==> config.mk <==
export PLATFORM = ihp-sg13g2
export DESIGN_NAME = snake_body
export DESIGN_NICKNAME = d
export VERILOG_FILES = /design/src/rtl/snake_body.sv
export SDC_FILE = /design/constraint.sdc
export NUM_CORES = 1
export LEC_CHECK = 0
export CAP_MARGIN = 0
export CORE_MARGIN = 22
export CORE_UTILIZATION = 55
export CTS_CLUSTER_DIAMETER = 80
export DETAILED_ROUTE_END_ITERATION = 7
export DONT_BUFFER_PORTS = 1
export GPL_ROUTABILITY_DRIVEN = 1
export HOLD_SLACK_MARGIN = 0.12
export PLACE_DENSITY = 0.74
export SLEW_MARGIN = 20
export SYNTH_ARGS = -nofsm -noshare
export SYNTH_HDL_FRONTEND = slang
export SYNTH_SLANG_ARGS = --single-unit
==> constraint.sdc <==
create_clock -name clk -period 3.2 [get_ports clk]
set_input_delay 0.64 -clock clk [delete_from_list [all_inputs] [get_ports clk]]
set_output_delay 0.64 -clock clk [all_outputs]
set_load 0.02 [all_outputs]
==> src/rtl/snake_body.sv <==
// Circular-buffer store of snake segments, streamed head-first one segment per clock.
// Optional self-collision detector enabled by defining SNAKE_SELF_COLLISION_EN.
module snake_body #(
   parameter int         MAX_LEN = 64,
   parameter logic [4:0] START_X = 5'd4,
   parameter logic [3:0] START_Y = 4'd8
) (
   input  logic       clk,
   input  logic       rst,
   input  logic       move_valid,
   input  logic [4:0] move_x,
   input  logic [3:0] move_y,
   input  logic       grow,
   output logic       move_ready,
   output logic [4:0] snake_x,
   output logic [3:0] snake_y,
   output logic       snake_first,
   output logic       snake_last,
   output logic       snake_valid,
   output logic [4:0] snake_head_x,
   output logic [3:0] snake_head_y,
   output logic       full,
   output logic       self_hit
);

   localparam int AW = $clog2(MAX_LEN);
   localparam logic [AW-1:0] PTR_ONE = AW'(1);
   localparam logic [AW:0]   LEN_ONE = (AW+1)'(1);
   localparam logic [AW:0]   LEN_MAX = (AW+1)'(MAX_LEN);

   logic [8:0]    mem [MAX_LEN];
   logic [8:0]    rd_data_q;

   logic [AW-1:0] head_ptr_q, head_ptr_d;
   logic [AW:0]   len_q, len_d;
   logic [AW-1:0] rd_q, rd_d;
   logic          full_q, full_d;
   logic          valid_q, first_q, last_q;
   logic [4:0]    head_x_q;
   logic [3:0]    head_y_q;

   logic          at_boundary;
   logic          accept;
   logic [AW-1:0] rd_addr;
   logic          wr_en;
   logic [AW-1:0] wr_addr;
   logic [8:0]    wr_data;

   assign at_boundary = ({1'b0, rd_q} == (len_q - LEN_ONE));
   assign move_ready  = ~rst & at_boundary;
   assign accept      = move_ready & move_valid;
   assign rd_addr     = head_ptr_q - rd_q;

   // Reset seeds the head slot through the normal write port so the array stays a plain RAM.
   assign wr_en   = rst | accept;
   assign wr_addr = rst ? '0 : head_ptr_q + PTR_ONE;
   assign wr_data = rst ? {START_X, START_Y} : {move_x, move_y};

   always_ff @(posedge clk) begin
      if (wr_en) begin
         mem[wr_addr] <= wr_data;
      end
      rd_data_q <= mem[rd_addr];
   end

   always_comb begin
      head_ptr_d = head_ptr_q;
      len_d      = len_q;
      full_d     = full_q;
      rd_d       = at_boundary ? '0 : rd_q + PTR_ONE;
      if (accept) begin
         head_ptr_d = head_ptr_q + PTR_ONE;
         if (grow) begin
            if (len_q == LEN_MAX) begin
               full_d = 1'b1;
            end else begin
               len_d = len_q + LEN_ONE;
            end
         end
      end
   end

   always_ff @(posedge clk) begin
      if (rst) begin
         head_ptr_q <= '0;
         len_q      <= LEN_ONE;
         rd_q       <= '0;
         full_q     <= 1'b0;
         valid_q    <= 1'b0;
         first_q    <= 1'b0;
         last_q     <= 1'b0;
         head_x_q   <= START_X;
         head_y_q   <= START_Y;
      end else begin
         head_ptr_q <= head_ptr_d;
         len_q      <= len_d;
         rd_q       <= rd_d;
         full_q     <= full_d;
         valid_q    <= 1'b1;
         first_q    <= (rd_q == '0);
         last_q     <= at_boundary;
         if (accept) begin
            head_x_q <= move_x;
            head_y_q <= move_y;
         end
      end
   end

   assign snake_x      = valid_q ? rd_data_q[8:4] : 5'd0;
   assign snake_y      = valid_q ? rd_data_q[3:0] : 4'd0;
   assign snake_valid  = valid_q;
   assign snake_first  = first_q;
   assign snake_last   = last_q;
   assign snake_head_x = head_x_q;
   assign snake_head_y = head_y_q;
   assign full         = full_q;

`ifdef SNAKE_SELF_COLLISION_EN
   // Segment 0 is latched as it streams so every later segment of the same pass is
   // compared against that pass's own head; the verdict folds in on the pass's last segment.
   logic [8:0] seg0_q;
   logic       flag_q;
   logic       hit_q;
   logic       seg_match;

   assign seg_match = valid_q & ~first_q & (rd_data_q == seg0_q);

   always_ff @(posedge clk) begin
      if (rst) begin
         seg0_q <= '0;
         flag_q <= 1'b0;
         hit_q  <= 1'b0;
      end else begin
         if (valid_q & first_q) begin
            seg0_q <= rd_data_q;
         end
         if (valid_q & last_q) begin
            hit_q  <= hit_q | flag_q | seg_match;
            flag_q <= 1'b0;
         end else begin
            flag_q <= flag_q | seg_match;
         end
      end
   end

   assign self_hit = hit_q;
`else
   assign self_hit = 1'b0;
`endif

endmodule

# Word-level counts from Yosys, hierarchy flattened
# Memory sizes are Yosys's and may differ from the RTL's. A register that Yosys moved wholly into a read port is not among the register bits.
# Index checks and enable logic that the tools add are counted.
# word_totals
register_bits,32
ram_bits,576
out_inout_bits,24
n_memories,1
# classes
addsub,5
eq_ne,2
muxes,7
bitwise,5
n_reduce_logical,4
# mem_list
memory,words,word_bits,rd,rd_clocked_by_memory_dff,wr,line,text
mem,64,9,1,1,1,31,logic [8:0] mem [MAX_LEN];
# ops
cell,n
$add A6 B1 Y6 const B,2
$mux W9,1
$add A7 B1 Y7 const B,1
$eq A6 B7 Y1,1
$eq A7 B7 Y1 const B,1
$sub A7 B1 Y7 const B,1
$logic_not A6 Y1,1
$mux W6,1
$reduce_and A3 Y1,2
$sub A6 B6 Y6,1
$mux W5,1
$mux W4,1
$mux W1,3
$and A1 B1 Y1,2
$not A1 Y1,2
$reduce_or A2 Y1,1
$or A1 B1 Y1,1

# Depth between registers and ports, before layout
# Gate-level depths: netlist (run 1).
# logic_depth
ltp_word,7
depth_mapped,15
mapped_depth_nobuf,8

# Worst setup path before layout (run 1)
# OpenSTA, ideal clock, no wires.
# synth_timing
path_type,input port to output port
from,input rst
to,output move_ready
arrival_ps,1281
t_required_ps,2560
setup_slack_ps,1279
cell_stages,5
n_path_buf,3
cell_sequence,buf_1 > buf_2 > inv_1 > buf_1 > and2_1
# synth_between
elab_chain_cells,2
# synth_rtl
item,line,text
"start, declared",9,"input logic rst,"
$not A1 Y1,50,assign move_ready = ~rst & at_boundary;
$and A1 B1 Y1,50,
"end, declared",14,"output logic move_ready,"
# No other way between the ends.

# Worst setup path after layout (run 1)
# layout_timing
from,register len_q[2]
to,memory mem[21][1]
# layout_between
elab_chain_cells,7
# layout_rtl
item,line,text
"start, declared",35,"logic [AW:0] len_q, len_d;"
"start signal, assigned",96,len_q <= len_d;
$sub A7 B1 Y7,49,"assign at_boundary = ({1'b0, rd_q} == (len_q - LEN_ONE));"
$eq A6 B7 Y1,49,
$and A1 B1 Y1,50,
$and A1 B1 Y1,51,assign accept = move_ready & move_valid;
$or A1 B1 Y1,55,assign wr_en = rst | accept;
$mux W1,60,if (wr_en) begin
$mux W1 (implied by the code),61,mem[wr_addr] <= wr_data;
"end, declared",31,
# No other way between the ends.

==> results of run 1 <==
-- critical path: cells and delay by family (launching register included) --
family	cells	cell delay, ps
compound gates	2	550
buf+inv	2	420
flops	1	250
simple gates	5	1420
-- registers in the layout, indices dropped and copies added (netlist names) --
register,cells
rd_q,6
rd_data_q,9
snake_head_x,5
mem,576
snake_head_y,4
snake_last,1
full,1
snake_first,1
snake_valid,1
head_ptr_q,6
len_q,7
-- synth_stat cells (22+ instances only) --
master      n  share of area, %
buf_8      31               1.4
mux4_1    166                12
a21oi_1    24              0.41
mux2_1     90               3.1
nand2_1   631               8.6
nor2_1     22              0.30
dfrbpq_1  617                57
buf_1     109               1.5
o21ai_1   553               9.4
buf_4      95               2.6
buf_2      57              0.97
nand2b_1   30              0.51
-- cells by family (layout without fill, tap and decap cells) --
logic type | count (synthesis) | after routing | synth area share, %
muxes | 256 | 256 | 14.9
DFF | 617 | 617 | 56.6
xor gates and xnor gates | 27 | 27 | 0.734
AOI/OAI and AO/OA | 580 | 580 | 9.87
other | 2 | 618 | 0.0272
and+or+nand+nor | 784 | 784 | 11.4
buffers and inverters | 302 | 426 | 6.50
-- layer usage --
layer,routed length (um),GRT usage [%]
Metal5,303,0.0888
Metal4,3380,0.391
Metal3,42800,15.8
Metal2,52400,25.0
-- path summary, 6_finish.rpt --
check	startpoint	endpoint	slack (ps)	cells past startpoint
hold reg to reg	mem[47][0]	mem[47][0]	280	2
setup reg to reg	len_q[2]	mem[21][1]	420	9
setup / recovery	len_q[2]	mem[21][1]	420	9
hold / removal	mem[47][0]	mem[47][0]	280	2
-- per-stage QoR --
step	hold WS, ps	setup slack, ps
6_report	279	421
5_1_grt	289	188
4_1_cts	282	380
3_5_place_dp	275	429
3_3_place_gp	270	454
2_1_floorplan	262	1280
-- layout by cell type (no fill, tap or decap) --
cell / instances
o21ai_1: 553
buf_16: 98
or2_1: 10
nand3b_1: 2
nor4_2: 2
and2_1: 18
nand3_1: 20
buf_4: 6
xnor2_1: 19
nor2b_1: 6
dfrbpq_1: 617
nor2_1: 22
or3_1: 2
inv_1: 10
buf_2: 27
mux2_1: 90
and3_1: 1
nand2_2: 1
xor2_1: 8
a221oi_1: 1
tielo: 1
buf_1: 282
nand2b_2: 3
nor3_1: 4
and3_2: 1
a22oi_1: 2
nor4_1: 13
inv_2: 1
and4_1: 7
a21oi_1: 24
nand2b_1: 30
mux4_1: 166
nand4_1: 9
tiehi: 617
buf_8: 2
nand2_1: 631
or4_1: 2
-- cell type report --
| cell class | count | share of cell area, % |
|---|---|---|
| flip-flops and latches | 617 | 49.3 |
| multi-input cells | 1647 | 32.1 |
| tie cells | 618 | 7.31 |
| clock buffers | 98 | 7.25 |
| repair buffers | 317 | 3.95 |
| inverters | 10 | 0.0887 |
| clock inverters | 1 | 0.0118 |
-- report_power, final --
group	total, W	switching (W)	internal (W)
registers	0.0109	0.000121	0.0108
logic	0.00540	0.00194	0.00346
clock network	0.00673	0.00228	0.00445
total	0.0230	0.00434	0.0187
==> flow_summary.yaml, run 1 <==
die:
  core_area_sq_um: 96600
  initial_core_util_pct: 55.3
  tapCellCount: 0
  dieHeight_um: 356
  rows: 82
  pin_count: 37
  dieArea_sq_um: 126000
  chipWidth_um: 356
sta:
  min_period_over_period_pct: 86.8
  final-setup-viol-count: 0
  final.setup.tns_ps: 0
  fanout_violations: 1
  rsz0062_at_grt: "false"
  skew_ps: 12.2
  fin_crit_ps: 2780
  hold_viol_final: 0
  slew_violations: 0
  slew-limit-headroom_pct: 66.6
  timing.fmax_ghz: 0.360
  tightest_slew_ps: 837
synth:
  yosysWarningCount: 1
  ys.flop_type: "dfrbpq_1"
  ys_seq_area_share_pct: 56.6
  syn_area_sq_um: 53400
  ys_seq_elements: 617
  avgSynthCellArea_sq_um: 20.8
  synth_cells: 2568
  synthDistinctLibCells: 35
place:
  finalWeightedCongestion: 0.525
  place_hpwl_mm: 74.6
  dp.cells: 3209
  numPortBuffers: 0
  placed_area_sq_um: 56900
cells_and_area:
  stdcell_area_sq_um: 61300
  regArea_sq_um: 30200
  stdcell_count: 3308
  area_growth_pct: 14.8
  fillers: 4452
  nNetsFinal: 3319
  drive_gt1_share_pct: 4.26
  fin_util_pct: 63.5
  diodes: 0
  multiInputGateArea_sq_um: 19700
critical_path:
  crit_slowest_cell: "a221oi_1"
  cpPeakStageDelay_ps: 440
  worst_setup_path_end_kind: "flop"
  required_ps: 3400
  path_max_fanout: 8
  path_cells: "or4_1, nor4_1, nor4_1, a221oi_1, buf_1, and4_1, nand2_1, buf_1, o21ai_1"
  worstSetupStartpointType: "flop"
  path_class: "flop to flop"
  critical_path_arrival_ps: 2980
power:
  cellPowerDensity_nw_per_um2: 376
  vdd_ir_drop_max_mv: 7.82
  total_power_w: 0.0230
  p_leak_nw: 2600
clocking:
  clock_latency_ps: 340
  cts_hold_buf: 0
  clockBufferDepth: 3
  htreeDepth: 4
  cts_resized: 0
  cts.clk_slew.worst_paths_ps: 20
  cts_buffers: 95
  cts_tree: "built"
  clock_sinks: 617
  postCtsSetupRepairBufs: 0
  cts-root-buf: "buf_16"
route:
  viasPerCell: 6.17
  drtIter0Drc: 1190
  firstDrtPassIters: 7
  drc_errors: 0
  ant_nets: 0
  vias: 20400
  drt-total-wl_mm: 98.9
  wl_per_cell_um: 29.9
global_routing:
  grt_pass1_vias: 20700
  grt_use_total_pct: 10.1
  overflow: 0
  antenna_found_initial: 0
  grt_max_degree: 43
  grt_first_pass_wirelength_mm: 150
run:
  drv_cap: 0
run_status:
  status: "finished with violations"
  violations: "fanout limit"
worst_hold_path:
  hold_path_class: "flop to flop"
No activity file was read; power rests on OpenSTA's default activity.
==> run 2: changes to the inputs <==
--- a/config.mk
+++ b/config.mk
@@ -14,6 +14,7 @@
 export GPL_ROUTABILITY_DRIVEN = 1
 export HOLD_SLACK_MARGIN = 0.12
 export PLACE_DENSITY = 0.74
+export RECOVER_POWER = 100
 export SLEW_MARGIN = 20
 export SYNTH_ARGS = -nofsm -noshare
 export SYNTH_HDL_FRONTEND = slang
==> flow_summary.yaml, run 2 (synthesized netlist as in run 1, its figures left out) <==
critical_path:
  required_ps: 3410
  ff2ff_setup_slack_ps: 360
  r2r_start: "rd_q[0]"
  worst_setup_path_end_kind: "flop"
  ff2ff_path_depth: 8
  timing.rr.end: "rd_data_q[4]"
  path_class: "flop to flop"
  critical_path_arrival_ps: 3040
  worstSetupStartpointType: "flop"
  path_max_fanout: 8
cells_and_area:
  top_register: "mem"
  multiInputGateArea_sq_um: 19700
  nNetsFinal: 3319
  drive_gt1_share_pct: 4.02
  fillers: 4459
  area_growth_pct: 14.8
  largestRegisters: "mem: 576 flops, rd_data_q: 9 flops, len_q: 7 flops"
  largest_reg_flops: 576
  layout_common_cells: "632 x nand2_1, 617 x dfrbpq_1, 617 x tiehi"
  diodes: 0
  layout_commonest_cell: "nand2_1"
  regArea_sq_um: 30200
  stdcell_area_sq_um: 61300
  stdcell_count: 3308
sta:
  hold_viol_final: 0
  hold_slack_ps: 279
  final.setup.tns_ps: 0
  final-setup-viol-count: 0
  slew_violations: 0
  fin_crit_ps: 2840
  rsz0062_at_grt: "false"
  slew-limit-headroom_pct: 66.8
  fanout_violations: 1
  tightest_slew_ps: 832
  min_period_over_period_pct: 88.6
  skew_ps: 12.0
  timing.fmax_ghz: 0.353
global_routing:
  grt_first_pass_wirelength_mm: 150
  grt_max_degree: 43
  antenna_found_initial: 0
  overflow: 0
  grt_use_total_pct: 10.1
  grt_pass1_vias: 20700
worst_hold_path:
  whs_path_depth: 2
  min_from: "mem[47][0]"
  hold_path_class: "flop to flop"
  min_to: "mem[47][0]"
clocking:
  htreeDepth: 4
  cts_tree: "built"
  clock_latency_ps: 340
  cts-root-buf: "buf_16"
  cts_resized: 0
  clockBufferDepth: 3
  cts_buffers: 95
  cts.clk_slew.worst_paths_ps: 20
  cts_hold_buf: 0
  postCtsSetupRepairBufs: 0
  clock_sinks: 617
place:
  place_hpwl_mm: 74.6
  finalWeightedCongestion: 0.525
  numPortBuffers: 0
  dp.cells: 3209
  placed_area_sq_um: 56900
die:
  initial_core_util_pct: 55.3
  tapCellCount: 0
  pin_count: 37
  core_area_sq_um: 96600
  chipWidth_um: 356
  rows: 82
  dieHeight_um: 356
  dieArea_sq_um: 126000
power:
  vdd_ir_drop_max_mv: 7.82
  cellPowerDensity_nw_per_um2: 376
  p_leak_nw: 2600
route:
  drt-total-wl_mm: 98.8
  vias: 20400
  firstDrtPassIters: 5
  wl_per_cell_um: 29.9
  drc_errors: 0
  drtIter0Drc: 1171
  ant_nets: 0
  viasPerCell: 6.17
run_status:
  violations: "fanout limit"
  status: "finished with violations"
run:
  drv_cap: 0
-- run 2: cell types whose count changed in the layout (fill, tap and decap cells not counted) --
cell,delta
and3_1,+1
and3_2,-1
buf_1,+3
buf_2,-3
nand2_1,+1
nand2_2,-1
nand2b_1,+3
nand2b_2,-3
-- run 2: how the worst max path moves through the flow --
stage	slack, ps	cells past startpoint	from	to
after floorplan	1280	5	rst	move_ready
after global placement	450	8	rd_q[0]	rd_data_q[4]
after detailed placement	430	8	rd_q[0]	rd_data_q[4]
after CTS	380	8	rd_q[0]	rd_data_q[4]
after global routing	130	8	rd_q[0]	rd_data_q[5]
final	360	8	rd_q[0]	rd_data_q[4]
-- run 2: power by group --
part / internal (W) / switching, W / total (W)
Clock: 0.00445 / 0.00228 / 0.00673
Sequential: 0.0108 / 0.000121 / 0.0109
Combinational: 0.00345 / 0.00193 / 0.00538
Total: 0.0187 / 0.00433 / 0.0230
-- run 2: cell type report --
| cell class | count | share of cell area, % |
|---|---|---|
| Tie cell | 618 | 7.31 |
| Clock inverter | 1 | 0.0118 |
| Clock buffer | 98 | 7.25 |
| Timing Repair Buffer | 317 | 3.95 |
| Sequential cell | 617 | 49.3 |
| Inverter | 10 | 0.0888 |
| Multi-Input combinational cell | 1647 | 32.1 |
-- run 2: through the flow --
stage | total power, W | util, % | setup slack [ps]
after floorplan | 0.0156 | - | 1280
after global placement | 0.0163 | 58.9 | 454
after detailed placement | 0.0164 | 58.9 | 429
after CTS | 0.0230 | 63.5 | 380
after global routing | 0.0235 | 63.5 | 131
final | 0.0230 | 63.5 | 364
-- run 2: critical path, stage by stage, from the launching register on --
cell and delay, ps:
dfrbpq_1 190, buf_1 180, xnor2_1 690, buf_1 340
buf_1 340, buf_1 290, mux2_1 270, mux4_1 240
mux2_1 160
-- run 2: layer usage --
layer   vias to the layer above  routed length, um  global-route usage [%]
Metal2                     9511              52300                    25.0
Metal3                      473              42800                    15.8
Metal4                        8               3440                   0.391
Metal1                    10400                  -                       -
Metal5                        -                245                  0.0888
